Note: the PDK is modified. The flow below ran on ASAP7 with modified .lib files, in which the cells' delays, pin capacitances and power were randomly rescaled. The results are therefore not those of the original ASAP7. The other PDK files (.lef, .gds, wire RC) are unchanged.

### config.mk
export PLATFORM = asap7
export DESIGN_NAME = bsg_wormhole_packet_arbiter_rr_flat
export DESIGN_NICKNAME = d
export VERILOG_FILES = /design/src/rtl/bsg_wormhole_packet_arbiter_rr_if.sv /design/src/rtl/bsg_wormhole_packet_arbiter_rr.sv /design/src/flat_wrapper.sv
export SDC_FILE = /design/constraint.sdc
export NUM_CORES = 1
export LEC_CHECK = 0
export BC_NLDM_LIB_FILES = /design/modified/asap7sc7p5t_AO_RVT_FF_nldm_211120.lib /design/modified/asap7sc7p5t_INVBUF_RVT_FF_nldm_220122.lib /design/modified/asap7sc7p5t_OA_RVT_FF_nldm_211120.lib /design/modified/asap7sc7p5t_SIMPLE_RVT_FF_nldm_211120.lib /design/modified/asap7sc7p5t_SEQ_RVT_FF_nldm_220123.lib
export BUFFER_PORTS_ARGS = -buffer_cell BUFx2_ASAP7_75t_R
export CORE_MARGIN = 0.75
export CORE_UTILIZATION = 39
export CORNER = BC
export CTS_CLUSTER_DIAMETER = 8
export CTS_CLUSTER_SIZE = 25
export DETAILED_ROUTE_END_ITERATION = 6
export GPL_TIMING_DRIVEN = 0
export HOLD_SLACK_MARGIN = 3.0
export PLACE_DENSITY = 0.93
export RECOVER_POWER = 50
export SLEW_MARGIN = 20
export SYNTH_ARGS = -nofsm -noshare
export SYNTH_HDL_FRONTEND = slang
export SYNTH_SLANG_ARGS = --single-unit
### constraint.sdc
# times in ps, capacitances in fF
create_clock -name clk_i -period 180 [get_ports clk_i]
set_input_delay 36 -clock clk_i [delete_from_list [all_inputs] [get_ports clk_i]]
set_output_delay 36 -clock clk_i [all_outputs]
set_load 10 [all_outputs]
### src/rtl/bsg_wormhole_packet_arbiter_rr_if.sv
// Link bundle between the packet sources / downstream port and the round-robin
// wormhole arbiter. The arbiter uses the slave modport, the driving side uses master.
interface bsg_wormhole_packet_arbiter_rr_if #(
  parameter int inputs_p = 2,
  parameter int width_p  = 32
);
  localparam int id_width_lp = (inputs_p > 1) ? $clog2(inputs_p) : 1;

  logic [inputs_p-1:0]         v_i;
  logic [inputs_p*width_p-1:0] data_i;
  logic [inputs_p-1:0]         yumi_o;
  logic                        v_o;
  logic [width_p-1:0]          data_o;
  logic                        ready_and_i;
  logic [id_width_lp-1:0]      grant_id_o;
  logic                        locked_o;

  modport slave (
    input  v_i, data_i, ready_and_i,
    output yumi_o, v_o, data_o, grant_id_o, locked_o
  );

  modport master (
    output v_i, data_i, ready_and_i,
    input  yumi_o, v_o, data_o, grant_id_o, locked_o
  );
endinterface

### src/rtl/bsg_wormhole_packet_arbiter_rr.sv
// Round-robin wormhole arbiter: a header win locks the output until its last body flit.
// Optional per-input packet counters are enabled by BSG_WORMHOLE_PACKET_ARBITER_STATS_EN.
module bsg_wormhole_packet_arbiter_rr #(
  parameter int inputs_p           = 2,
  parameter int width_p            = 32,
  parameter int payload_len_bits_p = 4,
  parameter int len_offset_p       = 0
) (
  input  logic clk_i,
  input  logic reset_i,
  bsg_wormhole_packet_arbiter_rr_if.slave link
`ifdef BSG_WORMHOLE_PACKET_ARBITER_STATS_EN
  ,
  output logic [inputs_p*16-1:0] pkt_count_o
`endif
);

  localparam int id_w = (inputs_p > 1) ? $clog2(inputs_p) : 1;
  localparam logic [id_w:0]   num_lp  = (id_w+1)'(inputs_p);
  localparam logic [id_w-1:0] last_lp = id_w'(inputs_p - 1);
  localparam logic [payload_len_bits_p-1:0] one_lp = payload_len_bits_p'(1);

  typedef enum logic {IDLE, LOCKED} state_e;

  state_e                        state_r, state_n;
  logic [id_w-1:0]               rr_ptr_r, rr_ptr_n;
  logic [id_w-1:0]               owner_r, owner_n;
  logic [payload_len_bits_p-1:0] remaining_r, remaining_n;

  logic [width_p-1:0]            flits [inputs_p];
  logic [id_w-1:0]               winner;
  logic [id_w-1:0]               sel;
  logic [width_p-1:0]            sel_flit;
  logic [payload_len_bits_p-1:0] hdr_len;
  logic                          out_v;
  logic                          xfer;

  function automatic logic [id_w-1:0] wrap_inc(input logic [id_w-1:0] x);
    return (x == last_lp) ? '0 : x + 1'b1;
  endfunction

  for (genvar i = 0; i < inputs_p; i++) begin : g_flit
    assign flits[i] = link.data_i[i*width_p +: width_p];
  end

  // First valid input at or after rr_ptr, wrapping around.
  always_comb begin
    logic [id_w:0] pos;
    logic          found;
    winner = '0;
    found  = 1'b0;
    pos    = '0;
    for (int k = 0; k < inputs_p; k++) begin
      pos = {1'b0, rr_ptr_r} + (id_w+1)'(k);
      if (pos >= num_lp) pos = pos - num_lp;
      if (!found && link.v_i[pos[id_w-1:0]]) begin
        winner = pos[id_w-1:0];
        found  = 1'b1;
      end
    end
  end

  assign sel      = (state_r == LOCKED) ? owner_r : winner;
  assign sel_flit = flits[sel];
  assign hdr_len  = sel_flit[len_offset_p +: payload_len_bits_p];
  assign out_v    = !reset_i && ((state_r == LOCKED) ? link.v_i[owner_r] : |link.v_i);
  assign xfer     = out_v && link.ready_and_i;

  always_ff @(posedge clk_i) begin
    if (reset_i) begin
      state_r     <= IDLE;
      rr_ptr_r    <= '0;
      owner_r     <= '0;
      remaining_r <= '0;
    end else begin
      state_r     <= state_n;
      rr_ptr_r    <= rr_ptr_n;
      owner_r     <= owner_n;
      remaining_r <= remaining_n;
    end
  end

  always_comb begin
    state_n     = state_r;
    rr_ptr_n    = rr_ptr_r;
    owner_n     = owner_r;
    remaining_n = remaining_r;
    case (state_r)
      IDLE: begin
        if (xfer) begin
          if (hdr_len == '0) begin
            rr_ptr_n = wrap_inc(winner);
          end else begin
            state_n     = LOCKED;
            owner_n     = winner;
            remaining_n = hdr_len;
          end
        end
      end
      LOCKED: begin
        if (xfer) begin
          remaining_n = remaining_r - one_lp;
          if (remaining_r == one_lp) begin
            state_n  = IDLE;
            rr_ptr_n = wrap_inc(owner_r);
          end
        end
      end
      default: state_n = IDLE;
    endcase
  end

  always_comb begin
    link.v_o        = out_v;
    link.data_o     = sel_flit;
    link.grant_id_o = sel;
    link.locked_o   = !reset_i && (state_r == LOCKED);
    link.yumi_o     = xfer ? (inputs_p'(1) << sel) : '0;
  end

`ifdef BSG_WORMHOLE_PACKET_ARBITER_STATS_EN
  // A packet completes on a zero-length header in IDLE or the last body flit in LOCKED.
  logic final_flit;
  assign final_flit = xfer && ((state_r == IDLE) ? (hdr_len == '0) : (remaining_r == one_lp));

  for (genvar i = 0; i < inputs_p; i++) begin : g_cnt
    logic [15:0] cnt_r;
    always_ff @(posedge clk_i) begin
      if (reset_i) begin
        cnt_r <= '0;
      end else if (final_flit && (sel == id_w'(i)) && (cnt_r != 16'hFFFF)) begin
        cnt_r <= cnt_r + 16'd1;
      end
    end
    assign pkt_count_o[i*16 +: 16] = cnt_r;
  end
`endif

endmodule
### src/flat_wrapper.sv
// flat-port wrapper written by rule: the top's interface ports become plain ports
module bsg_wormhole_packet_arbiter_rr_flat 
#(
  parameter int inputs_p           = 2,
  parameter int width_p            = 32,
  parameter int payload_len_bits_p = 4,
  parameter int len_offset_p       = 0
)
  (clk_i, reset_i, link_v_i, link_data_i, link_ready_and_i, link_yumi_o, link_v_o, link_data_o, link_grant_id_o, link_locked_o);
  bsg_wormhole_packet_arbiter_rr_if #(.inputs_p(inputs_p), .width_p(width_p)) link_i ();
  input  logic clk_i;
  input  logic reset_i;
  input wire logic [$bits(link_i.v_i)-1:0] link_v_i;
  input wire logic [$bits(link_i.data_i)-1:0] link_data_i;
  input wire logic [$bits(link_i.ready_and_i)-1:0] link_ready_and_i;
  output wire logic [$bits(link_i.yumi_o)-1:0] link_yumi_o;
  output wire logic [$bits(link_i.v_o)-1:0] link_v_o;
  output wire logic [$bits(link_i.data_o)-1:0] link_data_o;
  output wire logic [$bits(link_i.grant_id_o)-1:0] link_grant_id_o;
  output wire logic [$bits(link_i.locked_o)-1:0] link_locked_o;
  assign link_i.v_i = link_v_i;
  assign link_i.data_i = link_data_i;
  assign link_i.ready_and_i = link_ready_and_i;
  assign link_yumi_o = link_i.yumi_o;
  assign link_v_o = link_i.v_o;
  assign link_data_o = link_i.data_o;
  assign link_grant_id_o = link_i.grant_id_o;
  assign link_locked_o = link_i.locked_o;
  bsg_wormhole_packet_arbiter_rr #(.inputs_p(inputs_p), .width_p(width_p), .payload_len_bits_p(payload_len_bits_p), .len_offset_p(len_offset_p)) u_core (.clk_i(clk_i), .reset_i(reset_i), .link(link_i));
endmodule
### asap7_excerpts/config.mk
# From asap7/config.mk (excerpt)
# The design's config.mk overrides what is set with ?=.
export DONT_USE_CELLS          = *x1p*_ASAP7* *xp*_ASAP7*
export DONT_USE_CELLS          += SDF* ICG*
export MIN_ROUTING_LAYER       ?= M2
export MIN_CLK_ROUTING_LAYER   ?= M4
export MAX_ROUTING_LAYER       ?= M7
### asap7_excerpts/tech.lef
# From asap7/lef/asap7_tech_1x_201209.lef (excerpt)
LAYER M2
  TYPE ROUTING ;
  DIRECTION HORIZONTAL ;
  WIDTH 0.018 ;
  PITCH 0.045 0.036 ;
END M2
LAYER M3
  TYPE ROUTING ;
  DIRECTION VERTICAL ;
  PITCH 0.036 ;
  WIDTH 0.018 ;
END M3
LAYER M4
  TYPE ROUTING ;
  DIRECTION HORIZONTAL ;
  PITCH 0.048 ;
  WIDTH 0.024 ;
END M4
LAYER M5
  TYPE ROUTING ;
  DIRECTION VERTICAL ;
  PITCH 0.048 ;
  WIDTH 0.024 ;
END M5
LAYER M6
  TYPE ROUTING ;
  DIRECTION HORIZONTAL ;
  PITCH 0.064 ;
  WIDTH 0.032 ;
END M6
LAYER M7
  TYPE ROUTING ;
  DIRECTION VERTICAL ;
  PITCH 0.064 ;
  WIDTH 0.032 ;
  TYPE ROUTING ;
  DIRECTION VERTICAL ;
END M7
# From asap7/lef/asap7sc7p5t_28_R_1x_220121a.lef (excerpt)
SITE asap7sc7p5t
  CLASS CORE ;
  SIZE 0.054 BY 0.270 ;
END asap7sc7p5t
### asap7_excerpts/setRC.tcl
# From asap7/setRC.tcl (excerpt)
# Resistance in kohm and capacitance in fF, per um of wire. Final timing uses extracted values instead.
set_layer_rc -layer M2 -resistance 4.62311E-02 -capacitance 1.84542E-01
set_layer_rc -layer M3 -resistance 3.63251E-02 -capacitance 1.53955E-01
set_layer_rc -layer M4 -resistance 2.03083E-02 -capacitance 1.89434E-01
set_layer_rc -layer M5 -resistance 1.93005E-02 -capacitance 1.71593E-01
set_layer_rc -layer M6 -resistance 1.18619E-02 -capacitance 1.76146E-01
set_layer_rc -layer M7 -resistance 1.25311E-02 -capacitance 1.47030E-01
set_wire_rc -signal -resistance 3.23151E-02 -capacitance 1.73323E-01
set_wire_rc -clock -resistance 5.13971E-02 -capacitance 1.44549E-01
### asap7_excerpts/modified/cells.lib
/* modified .lib (not the original values) */
/* Excerpt of the modified library that the flow read. Cells: for some kinds of gate, the type with
   the most total area after synthesis (run 1). Some cells of the worst setup path after layout (run
   1) are included. Some of that path's arcs have their delay table, with only the index points near
   the path's slews and loads. Of an arc's conditions, only those that set its delay on the path are
   kept. Further tables are examples, with their first few index points only. All files have the
   units and conditions of the first. Other cells, attributes and tables are omitted. */
/* /design/modified/asap7sc7p5t_AO_RVT_FF_nldm_211120.lib (modified) */
library (asap7sc7p5t_AO_RVT_FF_nldm_211120) {
  delay_model : table_lookup;
  capacitive_load_unit (1,ff);
  leakage_power_unit : "1pW";
  time_unit : "1ps";
  voltage_unit : "1V";
  nom_voltage : 0.77;
  lu_table_template (delay_template_7x7_x1) {
    variable_1 : input_net_transition;
    variable_2 : total_output_net_capacitance;
  }
  power_lut_template (power_template_7x7_x1) {
    variable_1 : input_transition_time;
    variable_2 : total_output_net_capacitance;
  }
  cell (AO21x1_ASAP7_75t_R) {
    area : 0.08748;
    leakage_power () {
      value : 89.3965;
    }
    pin (Y) {
      direction : output;
      function : "(A1 * A2) + (B)";
      timing () {
        related_pin : "B";
        timing_sense : positive_unate;
        timing_type : combinational;
        when : "(!A1 * A2)";
        cell_fall (delay_template_7x7_x1) {
          index_1 ("5, 10");
          index_2 ("0.72, 1.44, 2.88");
          values ( \
            "13.4873, 15.452, 18.8652", \
            "14.4906, 16.4569, 19.8599" \
          );
        }
      }
      internal_power () {
        related_pin : "B";
        when : "(!A1 * !A2)";
        rise_power (power_template_7x7_x1) {
          index_1 ("5, 10, 20");
          index_2 ("0.72, 1.44, 2.88");
          values ( \
            "0.11958, 0.125206, 0.130085", \
            "0.113839, 0.118468, 0.123517", \
            "0.110477, 0.114673, 0.120006" \
          );
        }
      }
    }
    pin (A1) {
      direction : input;
      capacitance : 0.663409;
      rise_capacitance : 0.663409;
      fall_capacitance : 0.654409;
    }
    pin (A2) {
      direction : input;
      capacitance : 0.678565;
      rise_capacitance : 0.678565;
      fall_capacitance : 0.678381;
    }
    pin (B) {
      direction : input;
      capacitance : 0.678875;
      rise_capacitance : 0.670695;
      fall_capacitance : 0.678875;
    }
  }
}
/* /design/modified/asap7sc7p5t_INVBUF_RVT_FF_nldm_220122.lib (modified) */
library (asap7sc7p5t_INVBUF_RVT_FF_nldm_211120) {
  lu_table_template (delay_template_7x7_x1) {
    variable_1 : input_net_transition;
    variable_2 : total_output_net_capacitance;
  }
  cell (BUFx2_ASAP7_75t_R) {
    area : 0.0729;
    leakage_power () {
      value : 92.1973;
    }
    pin (Y) {
      direction : output;
      function : "A";
    }
    pin (A) {
      direction : input;
      capacitance : 0.502027;
      rise_capacitance : 0.502027;
      fall_capacitance : 0.501734;
    }
  }
  cell (BUFx4f_ASAP7_75t_R) {
    area : 0.11664;
    pin (Y) {
      direction : output;
      function : "A";
      timing () {
        related_pin : "A";
        timing_sense : positive_unate;
        timing_type : combinational;
        cell_fall (delay_template_7x7_x1) {
          index_1 ("5, 10, 20");
          index_2 ("5.76, 11.52");
          values ( \
            "11.7048, 14.649", \
            "13.0243, 15.963", \
            "15.3772, 18.3277" \
          );
        }
      }
    }
    pin (A) {
      direction : input;
      capacitance : 0.948256;
      rise_capacitance : 0.948256;
      fall_capacitance : 0.947769;
    }
  }
  cell (INVx1_ASAP7_75t_R) {
    area : 0.04374;
    leakage_power () {
      value : 32.29;
    }
    pin (Y) {
      direction : output;
      function : "!A";
      timing () {
        related_pin : "A";
        timing_sense : negative_unate;
        timing_type : combinational;
        cell_rise (delay_template_7x7_x1) {
          index_1 ("5, 10, 20");
          index_2 ("0.72, 1.44");
          values ( \
            "2.77995, 3.83699", \
            "3.57106, 4.7371", \
            "4.69062, 6.23948" \
          );
        }
      }
    }
    pin (A) {
      direction : input;
      capacitance : 0.55381;
      rise_capacitance : 0.553779;
      fall_capacitance : 0.55381;
    }
  }
}
/* /design/modified/asap7sc7p5t_OA_RVT_FF_nldm_211120.lib (modified) */
library (asap7sc7p5t_OA_RVT_FF_nldm_211120) {
  lu_table_template (delay_template_7x7_x1) {
    variable_1 : input_net_transition;
    variable_2 : total_output_net_capacitance;
  }
  cell (OA211x2_ASAP7_75t_R) {
    area : 0.11664;
    leakage_power () {
      value : 82.4025;
    }
    pin (Y) {
      direction : output;
      function : "(A1 * B * C) + (A2 * B * C)";
    }
    pin (A1) {
      direction : input;
      capacitance : 0.459991;
      rise_capacitance : 0.456143;
      fall_capacitance : 0.459991;
    }
    pin (A2) {
      direction : input;
      capacitance : 0.484856;
      rise_capacitance : 0.484557;
      fall_capacitance : 0.484856;
    }
    pin (B) {
      direction : input;
      capacitance : 0.371464;
      rise_capacitance : 0.371464;
      fall_capacitance : 0.365747;
    }
    pin (C) {
      direction : input;
      capacitance : 0.380172;
      rise_capacitance : 0.380172;
      fall_capacitance : 0.373271;
    }
  }
  cell (OA21x2_ASAP7_75t_R) {
    area : 0.10206;
    pin (Y) {
      direction : output;
      function : "(A1 * B) + (A2 * B)";
      timing () {
        related_pin : "B";
        timing_sense : positive_unate;
        timing_type : combinational;
        when : "(A1 * !A2)";
        cell_fall (delay_template_7x7_x1) {
          index_1 ("5, 10");
          index_2 ("1.44, 2.88, 5.76");
          values ( \
            "9.3507, 10.973, 13.766", \
            "10.5909, 12.2141, 15.0128" \
          );
        }
      }
    }
    pin (A1) {
      direction : input;
      capacitance : 0.525603;
      rise_capacitance : 0.518602;
      fall_capacitance : 0.525603;
    }
    pin (A2) {
      direction : input;
      capacitance : 0.551216;
      rise_capacitance : 0.551216;
      fall_capacitance : 0.551158;
    }
    pin (B) {
      direction : input;
      capacitance : 0.540873;
      rise_capacitance : 0.540873;
      fall_capacitance : 0.534864;
    }
  }
}
/* /design/modified/asap7sc7p5t_SIMPLE_RVT_FF_nldm_211120.lib (modified) */
library (asap7sc7p5t_SIMPLE_RVT_FF_nldm_250407) {
  lu_table_template (delay_template_7x7) {
    variable_1 : input_net_transition;
    variable_2 : total_output_net_capacitance;
  }
  power_lut_template (power_template_7x7) {
    variable_1 : input_transition_time;
    variable_2 : total_output_net_capacitance;
  }
  cell (AND2x2_ASAP7_75t_R) {
    area : 0.08748;
    cell_leakage_power : 91.3895;
    leakage_power () {
      value : 91.3895;
    }
    pin (Y) {
      direction : output;
      function : "(A * B)";
      timing () {
        related_pin : "B";
        timing_sense : positive_unate;
        timing_type : combinational;
        cell_fall (delay_template_7x7) {
          index_1 ("5, 10");
          index_2 ("1.44, 2.88");
          values ( \
            "11.9793, 13.9084", \
            "13.3915, 15.3208" \
          );
        }
      }
      internal_power () {
        related_pin : "B";
        rise_power (power_template_7x7) {
          index_1 ("5, 10");
          index_2 ("1.44, 2.88");
          values ( \
            "0.629447, 0.650466", \
            "0.619929, 0.638302" \
          );
        }
      }
    }
    pin (A) {
      direction : input;
      capacitance : 0.463732;
      rise_capacitance : 0.463732;
      fall_capacitance : 0.454474;
    }
    pin (B) {
      direction : input;
      capacitance : 0.473149;
      rise_capacitance : 0.472434;
      fall_capacitance : 0.473149;
    }
  }
  cell (NAND2x1_ASAP7_75t_R) {
    area : 0.08748;
    cell_leakage_power : 51.116;
    leakage_power () {
      value : 51.116;
    }
    pin (Y) {
      direction : output;
      function : "(!A) + (!B)";
      timing () {
        related_pin : "A";
        timing_sense : negative_unate;
        timing_type : combinational;
        cell_rise (delay_template_7x7) {
          index_1 ("5, 10, 20");
          index_2 ("0.72, 1.44");
          values ( \
            "4.34277, 5.46403", \
            "5.26063, 6.38859", \
            "6.88481, 8.2269" \
          );
        }
      }
    }
    pin (A) {
      direction : input;
      capacitance : 0.884764;
      rise_capacitance : 0.884764;
      fall_capacitance : 0.857154;
    }
    pin (B) {
      direction : input;
      capacitance : 0.886051;
      rise_capacitance : 0.884731;
      fall_capacitance : 0.886051;
    }
  }
  cell (NOR2x1_ASAP7_75t_R) {
    area : 0.08748;
    cell_leakage_power : 30.7348;
    leakage_power () {
      value : 30.7348;
    }
    pin (Y) {
      direction : output;
      function : "(!A * !B)";
      timing () {
        related_pin : "A";
        timing_sense : negative_unate;
        timing_type : combinational;
        cell_rise (delay_template_7x7) {
          index_1 ("5, 10");
          index_2 ("0.72, 1.44, 2.88");
          values ( \
            "3.50086, 4.47556, 6.38194", \
            "4.12969, 5.1355, 7.05141" \
          );
        }
      }
    }
    pin (A) {
      direction : input;
      capacitance : 1.19838;
      rise_capacitance : 1.15803;
      fall_capacitance : 1.19838;
    }
    pin (B) {
      direction : input;
      capacitance : 1.21461;
      rise_capacitance : 1.21461;
      fall_capacitance : 1.21245;
    }
  }
  cell (OR2x2_ASAP7_75t_R) {
    area : 0.08748;
    pin (Y) {
      direction : output;
      function : "(A) + (B)";
      timing () {
        related_pin : "A";
        timing_sense : positive_unate;
        timing_type : combinational;
        cell_fall (delay_template_7x7) {
          index_1 ("10, 20");
          index_2 ("1.44, 2.88");
          values ( \
            "17.45, 19.856", \
            "19.6402, 22.0472" \
          );
        }
      }
    }
    pin (A) {
      direction : input;
      capacitance : 0.539672;
      rise_capacitance : 0.52782;
      fall_capacitance : 0.539672;
    }
    pin (B) {
      direction : input;
      capacitance : 0.537719;
      rise_capacitance : 0.537719;
      fall_capacitance : 0.537183;
    }
  }
  cell (OR4x1_ASAP7_75t_R) {
    area : 0.10206;
    cell_leakage_power : 71.7046;
    leakage_power () {
      value : 71.7046;
    }
    pin (Y) {
      direction : output;
      function : "(A) + (B) + (C) + (D)";
    }
    pin (A) {
      direction : input;
      capacitance : 0.617514;
      rise_capacitance : 0.617514;
      fall_capacitance : 0.616057;
    }
    pin (B) {
      direction : input;
      capacitance : 0.576826;
      rise_capacitance : 0.566015;
      fall_capacitance : 0.576826;
    }
    pin (C) {
      direction : input;
      capacitance : 0.575594;
      rise_capacitance : 0.563686;
      fall_capacitance : 0.575594;
    }
    pin (D) {
      direction : input;
      capacitance : 0.592616;
      rise_capacitance : 0.57967;
      fall_capacitance : 0.592616;
    }
  }
  cell (XNOR2x2_ASAP7_75t_R) {
    area : 0.16038;
    cell_leakage_power : 114.23;
    leakage_power () {
      value : 114.23;
    }
    pin (Y) {
      direction : output;
      function : "(A * B) + (!A * !B)";
      timing () {
        related_pin : "A";
        timing_sense : non_unate;
        timing_type : combinational;
        cell_rise (delay_template_7x7) {
          index_1 ("5, 10, 20");
          index_2 ("1.44, 2.88, 5.76");
          values ( \
            "11.4044, 12.6515, 14.8904", \
            "12.0399, 13.2899, 15.5266", \
            "13.1521, 14.4005, 16.643" \
          );
        }
      }
    }
    pin (A) {
      direction : input;
      capacitance : 1.30951;
      rise_capacitance : 1.30175;
      fall_capacitance : 1.30951;
    }
    pin (B) {
      direction : input;
      capacitance : 1.22735;
      rise_capacitance : 1.22735;
      fall_capacitance : 1.11104;
    }
  }
}
/* /design/modified/asap7sc7p5t_SEQ_RVT_FF_nldm_220123.lib (modified) */
library (asap7sc7p5t_SEQ_RVT_FF_nldm_220123) {
  lu_table_template (delay_template_7x7) {
    variable_1 : input_net_transition;
    variable_2 : total_output_net_capacitance;
  }
  power_lut_template (passive_power_template_7x1) {
    variable_1 : input_transition_time;
  }
  cell (DFFHQNx1_ASAP7_75t_R) {
    area : 0.2916;
    leakage_power () {
      value : 96.4467;
    }
    pin (QN) {
      direction : output;
      function : "IQN";
      timing () {
        related_pin : "CLK";
        timing_sense : non_unate;
        timing_type : rising_edge;
        cell_fall (delay_template_7x7) {
          index_1 ("10, 20, 40");
          index_2 ("1.44, 2.88, 5.76, 11.52");
          values ( \
            "23.1366, 26.7189, 32.2115, 41.3645", \
            "24.8205, 28.399, 33.8934, 43.0652", \
            "27.2517, 30.8294, 36.3236, 45.489" \
          );
        }
      }
    }
    pin (CLK) {
      direction : input;
      capacitance : 0.553331;
      rise_capacitance : 0.548496;
      fall_capacitance : 0.553331;
      internal_power () {
        when : "(!D * !QN)";
        fall_power (passive_power_template_7x1) {
          index_1 ("5, 10, 20");
          values ( \
            "1.01461, 1.00642, 0.999135" \
          );
        }
      }
    }
    pin (D) {
      direction : input;
      capacitance : 0.658631;
      rise_capacitance : 0.658631;
      fall_capacitance : 0.656411;
    }
    ff (IQN,IQNN) {
      clocked_on : "CLK";
      next_state : "!D";
    }
  }
}
# results with the modified .lib
# Word level (Yosys, flattened, before mapping)
# Index checks and enable logic that the tools add are counted.
# totals
reg_bits,7
inputBits,69
out_inout_bits,37
elab_cells,70
# classes
addsub,6
n_lt_le_gt_ge,6
n_eq_ne,6
shifts,1
mux,33
n_bitwise,3
n_reduce_logical,11
# ops
op,count
$mux 32,3
$mux 1,23
$mux 4,3
$pmux 4 s2,1
$lt 1x2->1 const B,3
$ne 2x2->1 const B,3
$reduce_and 3->1,2
$eq 4x1->1 const B,1
$ge 2x2->1 const B,2
$logic_and 1x1->1,4
$logic_not 4->1,1
$ne 2x1->1 const B,2
$pmux 1 s2,2
$reduce_and 4->1,1
$sub 4x1->4 const B,1
$add 1x1->1 const B,2
$add 1x1->2 const B,1
$ge 1x2->1 const B,1
$logic_not 1->1,2
$mux 2,1
$not 1->1,2
$not 1->2,1
$reduce_or 2->1,1
$shl 1x1->2 const A,1
$sub 1x1->1 const B,2

# Logic depth before layout (Yosys ltp)
# Gate-level depths: netlist (run 1).
# depth
word_depth,17
depth_mapped,7
depth_no_buf,6

# Worst setup path after synthesis (run 1)
# Ideal clock, no wire load.
# synth_timing
path_kind,input -> output
from,input port link_v_i[0]
to,output port link_data_o[19]
arrival_time_ps,141.4
required_ps,144.0
path_slack_ps,2.6
cell_stages,5
path_buffers,1
path_cell_list,AND2x2 > OA21x2 > INVx1 > BUFx2 > AO21x1
# synth_via
elab_chain_cells,11
word_cells_on_any_way,14
cone_classes,11 x mux; 1 x bitwise; 2 x reduce/logical
# synth_rtl
item,line,source
start: declaration,flat_wrapper.sv:13,input wire logic [$bits(link_i.v_i)-1:0] link_v_i;
$mux 1 (not written as such) (2 in a row),bsg_wormhole_packet_arbiter_rr.sv:56,if (!found && link.v_i[pos[id_w-1:0]]) begin
$mux 1,bsg_wormhole_packet_arbiter_rr.sv:56,
$logic_not 1->1,bsg_wormhole_packet_arbiter_rr.sv:56,
$logic_and 1x1->1,bsg_wormhole_packet_arbiter_rr.sv:56,
$mux 1 *,bsg_wormhole_packet_arbiter_rr.sv:56,
$mux 1 *,bsg_wormhole_packet_arbiter_rr.sv:63,assign sel = (state_r == LOCKED) ? owner_r : winner;
via link_grant_id_o,flat_wrapper.sv:19,output wire logic [$bits(link_i.grant_id_o)-1:0] link_grant_id_o;
$not 1->2 (not written as such) *,bsg_wormhole_packet_arbiter_rr.sv:64,assign sel_flit = flits[sel];
$mux 32 (not written as such) * (3 in a row),bsg_wormhole_packet_arbiter_rr.sv:64,
end: declaration,flat_wrapper.sv:18,output wire logic [$bits(link_i.data_o)-1:0] link_data_o;
# The timed path passes the listed nets; every way through them passes the cells marked *. The select of a mux whose other input is x is not followed.

# Final worst setup path (run 1)
# layout_timing
from,register u_core.owner_r
to,output port link_data_o[1]
# layout_via
elab_chain_cells,5
# layout_rtl
item,line,source
start: declaration,bsg_wormhole_packet_arbiter_rr.sv:27,"logic [id_w-1:0] owner_r, owner_n;"
start signal: assignment,bsg_wormhole_packet_arbiter_rr.sv:78,owner_r <= owner_n;
$mux 1,bsg_wormhole_packet_arbiter_rr.sv:63,
$not 1->2 (not written as such),bsg_wormhole_packet_arbiter_rr.sv:64,
$mux 32 (not written as such) (3 in a row),bsg_wormhole_packet_arbiter_rr.sv:64,
# No other way between the ends. The select of a mux whose other input is x is not followed.

# The excerpt's cells in the synthesized netlist (run 1)
# synth_cells_by_type
cell,count,total_area_um2
AND2x2,38,3.324
AO21x1,34,2.974
DFFHQNx1,7,2.041
BUFx2,8,0.583
OA211x2,5,0.583
OA21x2,5,0.510
OR4x1,5,0.510
INVx1,8,0.350
NAND2x1,4,0.350
NOR2x1,3,0.262
OR2x2,2,0.175
XNOR2x2,1,0.160
types not in the excerpt (10),19,2.508
all cells,139,14.332

# Worst setup path after layout (run 1), arc by arc
# Loads are pin plus wire capacitance. Wire resistance can move a delay away from a plain table lookup.
# layout_launch
path_kind,register -> output
launch_clock_arrival_ps,22.3
# layout_arcs
cell,arc,edges,wire_delay_in_ps,in_slew_ps,load_fF,arc_delay_ps,out_arrival_ps
DFFHQNx1,CLK to QN,rise to fall,0.0,10.2,3.14,27.1,49.4
OR2x2,A to Y,fall to fall,0.2,16.5,2.00,19.7,69.3
OA21x2,B to Y,fall to fall,0.2,9.4,5.10,13.8,83.3
BUFx4f,A to Y,fall to fall,0.6,13.9,5.91,13.6,97.5
AND2x2,B to Y,fall to fall,0.3,9.1,0.71,12.2,110.0
AO21x1,B to Y,fall to fall,0.0,4.7,1.38,15.1,125.1
BUFx4f,A to Y,fall to fall,0.2,9.4,10.49,14.2,139.5
# layout_path_end
arrival_time_ps,141.3
required_ps,144.0
path_slack_ps,2.7

# results with the modified .lib
==> results.cfg, run 1 <==
[outcome]
status = completed

[grt]
grt-ovfl-total = 0
grtUsagem4 = 0.0529
grt_pass1_wl_um = 736
grt_pass1_vias = 1796
grt_usage = 0.0972
busiest_layer = M2
use_m2 = 0.195
m3_usage = 0.186
grt_max_degree = 11

[finish]
nets = 320
stdcell_count = 294
drive_gt1_frac = 0.696
diodes = 0
postLayoutCoreUtil = 0.720
syn_to_final_growth_pct = 80.5
final_area_sq_um = 25.9
final_cell_mix = BUFx2 (78), AND2x2 (38), AO21x1 (34), BUFx6f (22), BUFx4f (12)
final_common_cell = BUFx2

[timing]
rsz0062_at_grt = true
final_hold_viol_count = 0
fmax_ghz = 5.64
setup_viol = 0
relSlewSlack = 0.915
post-route-period-util = 0.985
worst_slew_pin_slew_ps = 27.3
min_period_ps = 177
finalSetupTns_ps = 0
report.final.slew_viol_count = 0
fin_worst_skew_ps = 1.16

[synthesis]
synth-seq-cells = 7
syn_nets = 208
synth_area_leader_cell = AND2x2
synth.distinct_cells = 22
synthCells = 139
yosysWarnings = 1
ys_seq_area_frac = 0.142
synth_area_per_cell_sq_um = 0.103
synth.area.top_cells = AND2x2 (23%), AO21x1 (21%), DFFHQNx1 (14%)
syn-cell-area_sq_um = 14.3
synthDominantCellAreaShare = 0.232

[routing]
drtAntennaViolNets = 0
vias_per_cell = 5.84
vias = 1718
routed_wl_um = 457
drc_errors = 0
wl_per_cell_um = 1.55
drtIter0Drc = 13
first_pass_iters = 3

[place]
globalplace.congestion = 0.567
place_inst = 287
io_buffers = 104
dp_hpwl_um = 373
placed_cell_area_sq_um = 23.2

[critical_path]
worst_ep_required_time_ps = 144
crit_path_top_delay_cell = DFFHQNx1
worstPathMaxFanout = 10
cp_data_arrival_time_ps = 141
cp-end-kind = output pin
crit_path_start_kind = flop
worst_path_most_repeated_cell = BUFx4f
path_cells = OR2x2 > OA21x2 > BUFx4f > AND2x2 > AO21x1 > BUFx4f
slowest_delay_ps = 27
path_class = flop to output pin

[power]
power.density_nw_per_um2 = 18400
peakVddDrop_uv = 4500
p_leak_nw = 17.9
finalPower_uw = 477

[clock_network]
cts_hold_buf = 0
cts_tree = built
cts_made_buffers = 3
clk_pin_slew_ps = 10
cts.sinks = 7
clockBufferDepth = 2
htreeDepth = 1
clk_latency_ps = 22
cts_root_buf = BUFx2

[floorplan]
initial_core_util = 0.399
fp.dieW_um = 7.56
coreArea_sq_um = 35.9
ios = 106
die_area_sq_um = 57.2
num_rows = 22
die_h_um = 7.56

[flow_run]
cap_viol_max_count = 0

[min_path]
worstHoldPathType = primary input to flop
## cells in the mapped netlist (all sizes together)
library cell	n
AND2	38
AND3	4
AND4	3
AND5	1
AO21	34
AO211	2
AO221	1
AOI21	2
AOI211	2
BUF	9
DFFHQN	7
INV	8
NAND2	4
NOR2	3
NOR3	1
OA21	5
OA211	5
OAI21	2
OR2	2
OR4	5
XNOR2	1
## worst max-delay path: cells and delay by family, from the launching register on
kind | cells | cell delay, ps
AO/OA/AOI/OAI | 2 | 29
AND/OR/NAND/NOR | 2 | 32
flip-flops | 1 | 27
buffers and inverters | 2 | 28
## metrics by stage
stage | hold WS, ps | setup slack [ps]
4_1_cts | 28.3 | -0.536
2_1_floorplan | 28.5 | 2.63
5_1_grt | 28.4 | -2.56
3_3_place_gp | 30.2 | -2.49
6_report | 28.5 | 2.68
3_5_place_dp | 30.1 | -3.34
## layer usage
layer	up-vias	routed length [um]	share of wire
M1	709	-	-
M2	809	148	0.32
M3	144	198	0.43
M4	56	66	0.14
M5	0	42	0.092
M6	0	0	0
M7	-	0	0
## path summary, 6_finish.rpt
kind                                         endpoint  slack, ps  cells past startpoint             from
worst min register to register         u_core.owner_r         36                      2   u_core.owner_r
worst max register to register  u_core.remaining_r[2]         32                      6  u_core.rr_ptr_r
worst max-delay path                   link_data_o[1]          3                      6   u_core.owner_r
worst min-delay path                   u_core.state_r         29                      2          reset_i
## power by group
part / internal (mW) / switching [mW]
Sequential: 0.0907 / 0.00496
Combinational: 0.156 / 0.173
Clock: 0.0260 / 0.0263
## sequential cells by signal, indices dropped and copies added, names as in the netlist
signal	count
u_core.rr_ptr_r	1
u_core.remaining_r	4
u_core.owner_r	1
u_core.state_r	1
## final cells by class
| class | count | area, sq um |
|---|---|---|
| plain buffers | 9 | 1.02 |
| multi-input cells | 115 | 11.2 |
| clock inverters | 1 | 0.0437 |
| fillers | 210 | 10.1 |
| inverters | 8 | 0.365 |
| flip-flops and latches | 7 | 2.04 |
| clock buffers | 3 | 0.219 |
| repair buffers | 107 | 9.67 |
| well taps | 44 | 1.28 |
## cell families after synthesis
kind of cell	after synthesis	share of synthesized area
xor gates and xnor gates	1	0.0112
and+or+nand+nor	61	0.388
AOI/OAI and AO/OA	53	0.384
buffers and inverters	17	0.0753
DFF	7	0.142
## timing repair
| item | 4_1_cts | 5_1_grt |
|---|---|---|
| setup buffers | 0 | 3 |
| setup endpoints to repair | 31 | 31 |
| gates resized for setup | 35 | 61 |
| gates cloned | 0 | 0 |
| pin swaps | 0 | 1 |
No activity file was read; power rests on OpenSTA's default activity.
==> run 2: changes to the inputs <==
--- a/config.mk
+++ b/config.mk
@@ -6,16 +6,18 @@
 export NUM_CORES = 1
 export LEC_CHECK = 0
 export BC_NLDM_LIB_FILES = /design/modified/asap7sc7p5t_AO_RVT_FF_nldm_211120.lib /design/modified/asap7sc7p5t_INVBUF_RVT_FF_nldm_220122.lib /design/modified/asap7sc7p5t_OA_RVT_FF_nldm_211120.lib /design/modified/asap7sc7p5t_SIMPLE_RVT_FF_nldm_211120.lib /design/modified/asap7sc7p5t_SEQ_RVT_FF_nldm_220123.lib
-export BUFFER_PORTS_ARGS = -buffer_cell BUFx2_ASAP7_75t_R
+export BUFFER_PORTS_ARGS = -buffer_cell BUFx3_ASAP7_75t_R
+export CELL_PAD_IN_SITES_DETAIL_PLACEMENT = 1
+export CELL_PAD_IN_SITES_GLOBAL_PLACEMENT = 1
 export CORE_MARGIN = 0.75
-export CORE_UTILIZATION = 39
+export CORE_UTILIZATION = 26
 export CORNER = BC
 export CTS_CLUSTER_DIAMETER = 8
 export CTS_CLUSTER_SIZE = 25
 export DETAILED_ROUTE_END_ITERATION = 6
 export GPL_TIMING_DRIVEN = 0
 export HOLD_SLACK_MARGIN = 3.0
-export PLACE_DENSITY = 0.93
+export PLACE_DENSITY = 0.94
 export RECOVER_POWER = 50
 export SLEW_MARGIN = 20
 export SYNTH_ARGS = -nofsm -noshare
# results with the modified .lib
==> run 2 against run 1 <==
  * Cell count increased by 3.4%
  * Global-route usage decreased by 1.9 points
  * Die area increased by 39%
  * Worst hold slack improved by 1.3 ps
  * First-iteration DRC count increased by 69%
  * Wire length increased by 13%
  * Via count increased by 3.2%
  * Critical path type unchanged
  * Largest cell class unchanged
==> results.cfg, run 2 (synthesized netlist as in run 1, its figures left out) <==
[clock_network]
cts_tree = built
clk_pin_slew_ps = 9
cts_made_buffers = 3
clockBufferDepth = 2
clk_latency_ps = 21
cts_hold_buf = 0
cts.sinks = 7
cts_root_buf = BUFx2
htreeDepth = 1

[timing]
min_period_ps = 176
finalSetupTns_ps = 0
holdWs_ps = 29.9
rsz0062_at_grt = true
setup_ws_ps = 3.57
report.final.slew_viol_count = 0
fmax_ghz = 5.67
fin_worst_skew_ps = 1.09
relSlewSlack = 0.914
worst_slew_pin_slew_ps = 27.6
post-route-period-util = 0.980
final_hold_viol_count = 0
setup_viol = 0

[finish]
final_common_cell = BUFx3
final_cell_mix = BUFx3 (95), AND2x2 (38), AO21x1 (34), BUFx4f (12), INVx1 (8)
largest_reg_flops = 4
top_register = u_core.remaining_r
drive_gt1_frac = 0.696
syn_to_final_growth_pct = 82.8
nets = 320
diodes = 0

[critical_path]
critical_path.startpoint = u_core.state_r
worstPathMaxFanout = 10
r2r_setup_slack_ps = 31
cp_data_arrival_time_ps = 140
crit_path_start_kind = flop
reg2reg_depth = 6
cp-end-kind = output pin
crit_end = link_yumi_o[1]
worst_ep_required_time_ps = 144
path_class = flop to output pin
r2r-end = u_core.owner_r
reg2reg_from = u_core.state_r

[routing]
first_pass_iters = 2
wl_per_cell_um = 1.69
drtAntennaViolNets = 0
vias_per_cell = 5.83
routed_wl_um = 515
drtIter0Drc = 22
vias = 1773
drc_errors = 0

[floorplan]
fp.dieW_um = 8.92
initial_core_util = 0.266
die_h_um = 8.92
ios = 106
die_area_sq_um = 79.6
num_rows = 27
coreArea_sq_um = 53.9

[power]
p_sw_frac = 0.425
finalPower_uw = 471
internal_power_uw = 270
pwr-share-seq = 0.203
comb_power_share = 0.691
switchingPower_uw = 200
clockPowerShare = 0.106
power.density_nw_per_um2 = 18000
peakVddDrop_uv = 2880
p_leak_nw = 18.4

[min_path]
hold_start = reset_i
worstHoldPathType = primary input to flop

[place]
globalplace.congestion = 0.578
io_buffers = 104
dp_hpwl_um = 450
place_ws_ps = -1.55

[grt]
grt_pass1_vias = 1833
grt-ovfl-total = 0
grt_pass1_wl_um = 795
grt_usage = 0.0778
grt_max_degree = 11

[flow_run]
cap_viol_max_count = 0

[outcome]
status = completed
-- run 2: what timing repair did --
action                                  CTS  global route
endpoints found under the setup margin   29            31
gates resized for setup                   5            23
setup buffers                             1             2
-- run 2: metrics by stage --
stage	instance area, sq um	instances	utilization
2_1_floorplan	14.3	139	-
3_3_place_gp	25.0	297	0.464
3_5_place_dp	25.0	297	0.464
4_1_cts	25.5	302	0.473
5_1_grt	26.2	304	0.486
6_report	26.2	304	0.486
-- run 2: worst min-delay path by stage --
stage                                 end  slack (ps)  cells past startpoint
after floorplan           u_core.rr_ptr_r          28                      1
after CTS                  u_core.state_r          30                      2
after global placement    u_core.rr_ptr_r          30                      1
after detailed placement  u_core.rr_ptr_r          30                      1
after global routing       u_core.state_r          29                      2
final                      u_core.state_r          30                      2
-- run 2: power groups by stage --
stage               clock (mW)  sequential, mW  combinational, mW
finish                  0.0499          0.0956              0.325
global route            0.0527          0.0959              0.334
CTS                     0.0500          0.0956              0.318
detailed placement           0          0.0979              0.315
global placement             0          0.0977              0.313
floorplan                    0          0.0972              0.207
-- run 2: layer usage --
layer	track usage	vias to the layer above	share of wire	wire length, um
M5	0.0424	0	0.087	45
M7	0	-	0	0
M3	0.161	144	0.46	236
M6	0	0	0	0
M4	0.0347	64	0.12	61
M2	0.140	856	0.33	171
M1	-	709	-	-
-- run 2: area by class of cell --
type / count / area (sq um)
Tap cell: 54 / 1.57
Fill cell: 425 / 27.7
Multi-Input combinational cell: 115 / 11.2
Clock inverter: 1 / 0.0437
Timing Repair Buffer: 107 / 9.70
Clock buffer: 3 / 0.219
Buffer: 9 / 1.04
Inverter: 8 / 0.365
Sequential cell: 7 / 2.04
-- run 2: critical path: stages, from the launching register on --
cell,delay [ps]
DFFHQNx1,27
BUFx2,20
AO211x2,19
AND3x2,22
AND2x2,14
BUFx3,15
==> run 3: changes to the inputs <==
--- a/config.mk
+++ b/config.mk
@@ -15,8 +15,10 @@
 export CTS_CLUSTER_DIAMETER = 8
 export CTS_CLUSTER_SIZE = 25
 export DETAILED_ROUTE_END_ITERATION = 6
+export GPL_ROUTABILITY_DRIVEN = 0
 export GPL_TIMING_DRIVEN = 0
 export HOLD_SLACK_MARGIN = 3.0
+export MAX_ROUTING_LAYER = M5
 export PLACE_DENSITY = 0.94
 export RECOVER_POWER = 50
 export SLEW_MARGIN = 20
# results with the modified .lib
==> run 3 against run 2 <==
  * Count of clock-buffer cells in the layout unchanged
  * Sequential cell count unchanged
  * Largest power group unchanged
  * Maximum frequency down 0.59%
  * Clock skew up 0.16 ps
  * Via count down 2.1%
  * Critical path type unchanged
  * Critical path depth up 1
  * Setup slack worse by 1.1 ps
  * Clock power up 2%
  * Largest cell class unchanged
  * Register-to-register slack about the same
==> results.cfg, run 3 (synthesized netlist as in run 1, its figures left out) <==
[outcome]
status = completed

[clock_network]
cts_made_buffers = 3
clk_latency_ps = 22
clockBufferDepth = 2
cts_tree = built
clk_pin_slew_ps = 10
cts.sinks = 7
cts_root_buf = BUFx2
htreeDepth = 1

[routing]
drtAntennaViolNets = 0
wl_per_cell_um = 1.67
vias_per_cell = 5.71
vias = 1735
routed_wl_um = 509
drtIter0Drc = 26
first_pass_iters = 4
drc_errors = 0

[timing]
relSlewSlack = 0.914
report.final.slew_viol_count = 0
holdWs_ps = 29.3
setup_viol = 0
post-route-period-util = 0.986
worst_slew_pin_slew_ps = 27.5
rsz0062_at_grt = true
min_period_ps = 177
fin_worst_skew_ps = 1.25
final_hold_viol_count = 0
setup_ws_ps = 2.52
fmax_ghz = 5.63

[power]
power.density_nw_per_um2 = 18000
peakVddDrop_uv = 2890
p_leak_nw = 18.3

[floorplan]
die_h_um = 8.92
fp.dieW_um = 8.92
initial_core_util = 0.266
coreArea_sq_um = 53.9
num_rows = 27
die_area_sq_um = 79.6
ios = 106

[place]
place_inst = 297
dp_hpwl_um = 450
placed_cell_area_sq_um = 25.0
place_ws_ps = -1.62
io_buffers = 104

[critical_path]
cp_data_arrival_time_ps = 141
path_class = flop to output pin
cp-end-kind = output pin
crit_path_top_delay_cell = DFFHQNx1
path_delay_family = simple AND/OR/NAND/NOR gates
slowest_delay_ps = 26
crit_path_start_kind = flop
worst_ep_required_time_ps = 144
critPathBufInv = 2
path_cells = OR2x2 > OA21x2 > BUFx3 > AND2x2 > AO21x1 > BUFx4f
worstPathMaxFanout = 10

[grt]
grt_pass1_wl_um = 794
grt_max_degree = 11
grt_usage = 0.101
grt-ovfl-total = 0
grt_pass1_vias = 1838

[finish]
diodes = 0
syn_to_final_growth_pct = 82.2
drive_gt1_frac = 0.696
top_register = u_core.remaining_r
postLayoutCoreUtil = 0.484
final_common_cell = BUFx3
nets = 320
nFillCells = 426
largest_reg_flops = 4
final_area_sq_um = 26.1
stdcell_count = 304
final_cell_mix = BUFx3 (96), AND2x2 (38), AO21x1 (34), BUFx4f (13), INVx1 (8)

[flow_run]
cap_viol_max_count = 0

[min_path]
worstHoldPathType = primary input to flop
## run 3: layer usage
layer | global-route usage | wire (um) | vias up
M6 | - | 0 | 0
M7 | - | 0 | -
M1 | - | - | 709
M3 | 0.157 | 228 | 125
M2 | 0.147 | 178 | 839
M5 | 0.0496 | 52 | 0
M4 | 0.0263 | 50 | 62
## run 3: cell type report
type                            count  area [sq um]  share of cell area
Clock inverter                      1        0.0437             0.00168
Sequential cell                     7          2.04              0.0782
Inverter                            8         0.365              0.0140
Buffer                              9         0.919              0.0352
Tap cell                           54          1.57              0.0603
Multi-Input combinational cell    115          11.2               0.430
Clock buffer                        3         0.219             0.00838
Timing Repair Buffer              107          9.72               0.372
## run 3: worst paths after layout
path              slack (ps)               endpoint                  start  cells after the start
setup / recovery           3        link_data_o[17]         u_core.state_r                      6
hold / removal            29         u_core.state_r                reset_i                      2
setup reg to reg          31         u_core.owner_r         u_core.state_r                      6
hold reg to reg           36  u_core.remaining_r[0]  u_core.remaining_r[0]                      2
## run 3: through the flow
stage	setup TNS (ps)	power (mW)
2_1_floorplan	0	0.305
3_3_place_gp	-0.983	0.410
3_5_place_dp	-5.04	0.413
4_1_cts	-6.47	0.464
5_1_grt	-7.29	0.481
6_report	0	0.470
## run 3: repair_timing
| item | 4_1_cts | 5_1_grt |
|---|---|---|
| hold buffers | 0 | 0 |
| setup endpoints to repair | 29 | 31 |
| setup buffers | 1 | 2 |
| resized for setup | 5 | 20 |
## run 3: where the power goes
| group | leakage (nW) | internal, mW | switching (mW) | total [mW] |
|---|---|---|---|---|
| Sequential | 0.732 | 0.0908 | 0.00476 | 0.0955 |
| Clock | 0.154 | 0.0260 | 0.0248 | 0.0509 |
| Combinational | 17.4 | 0.152 | 0.171 | 0.324 |
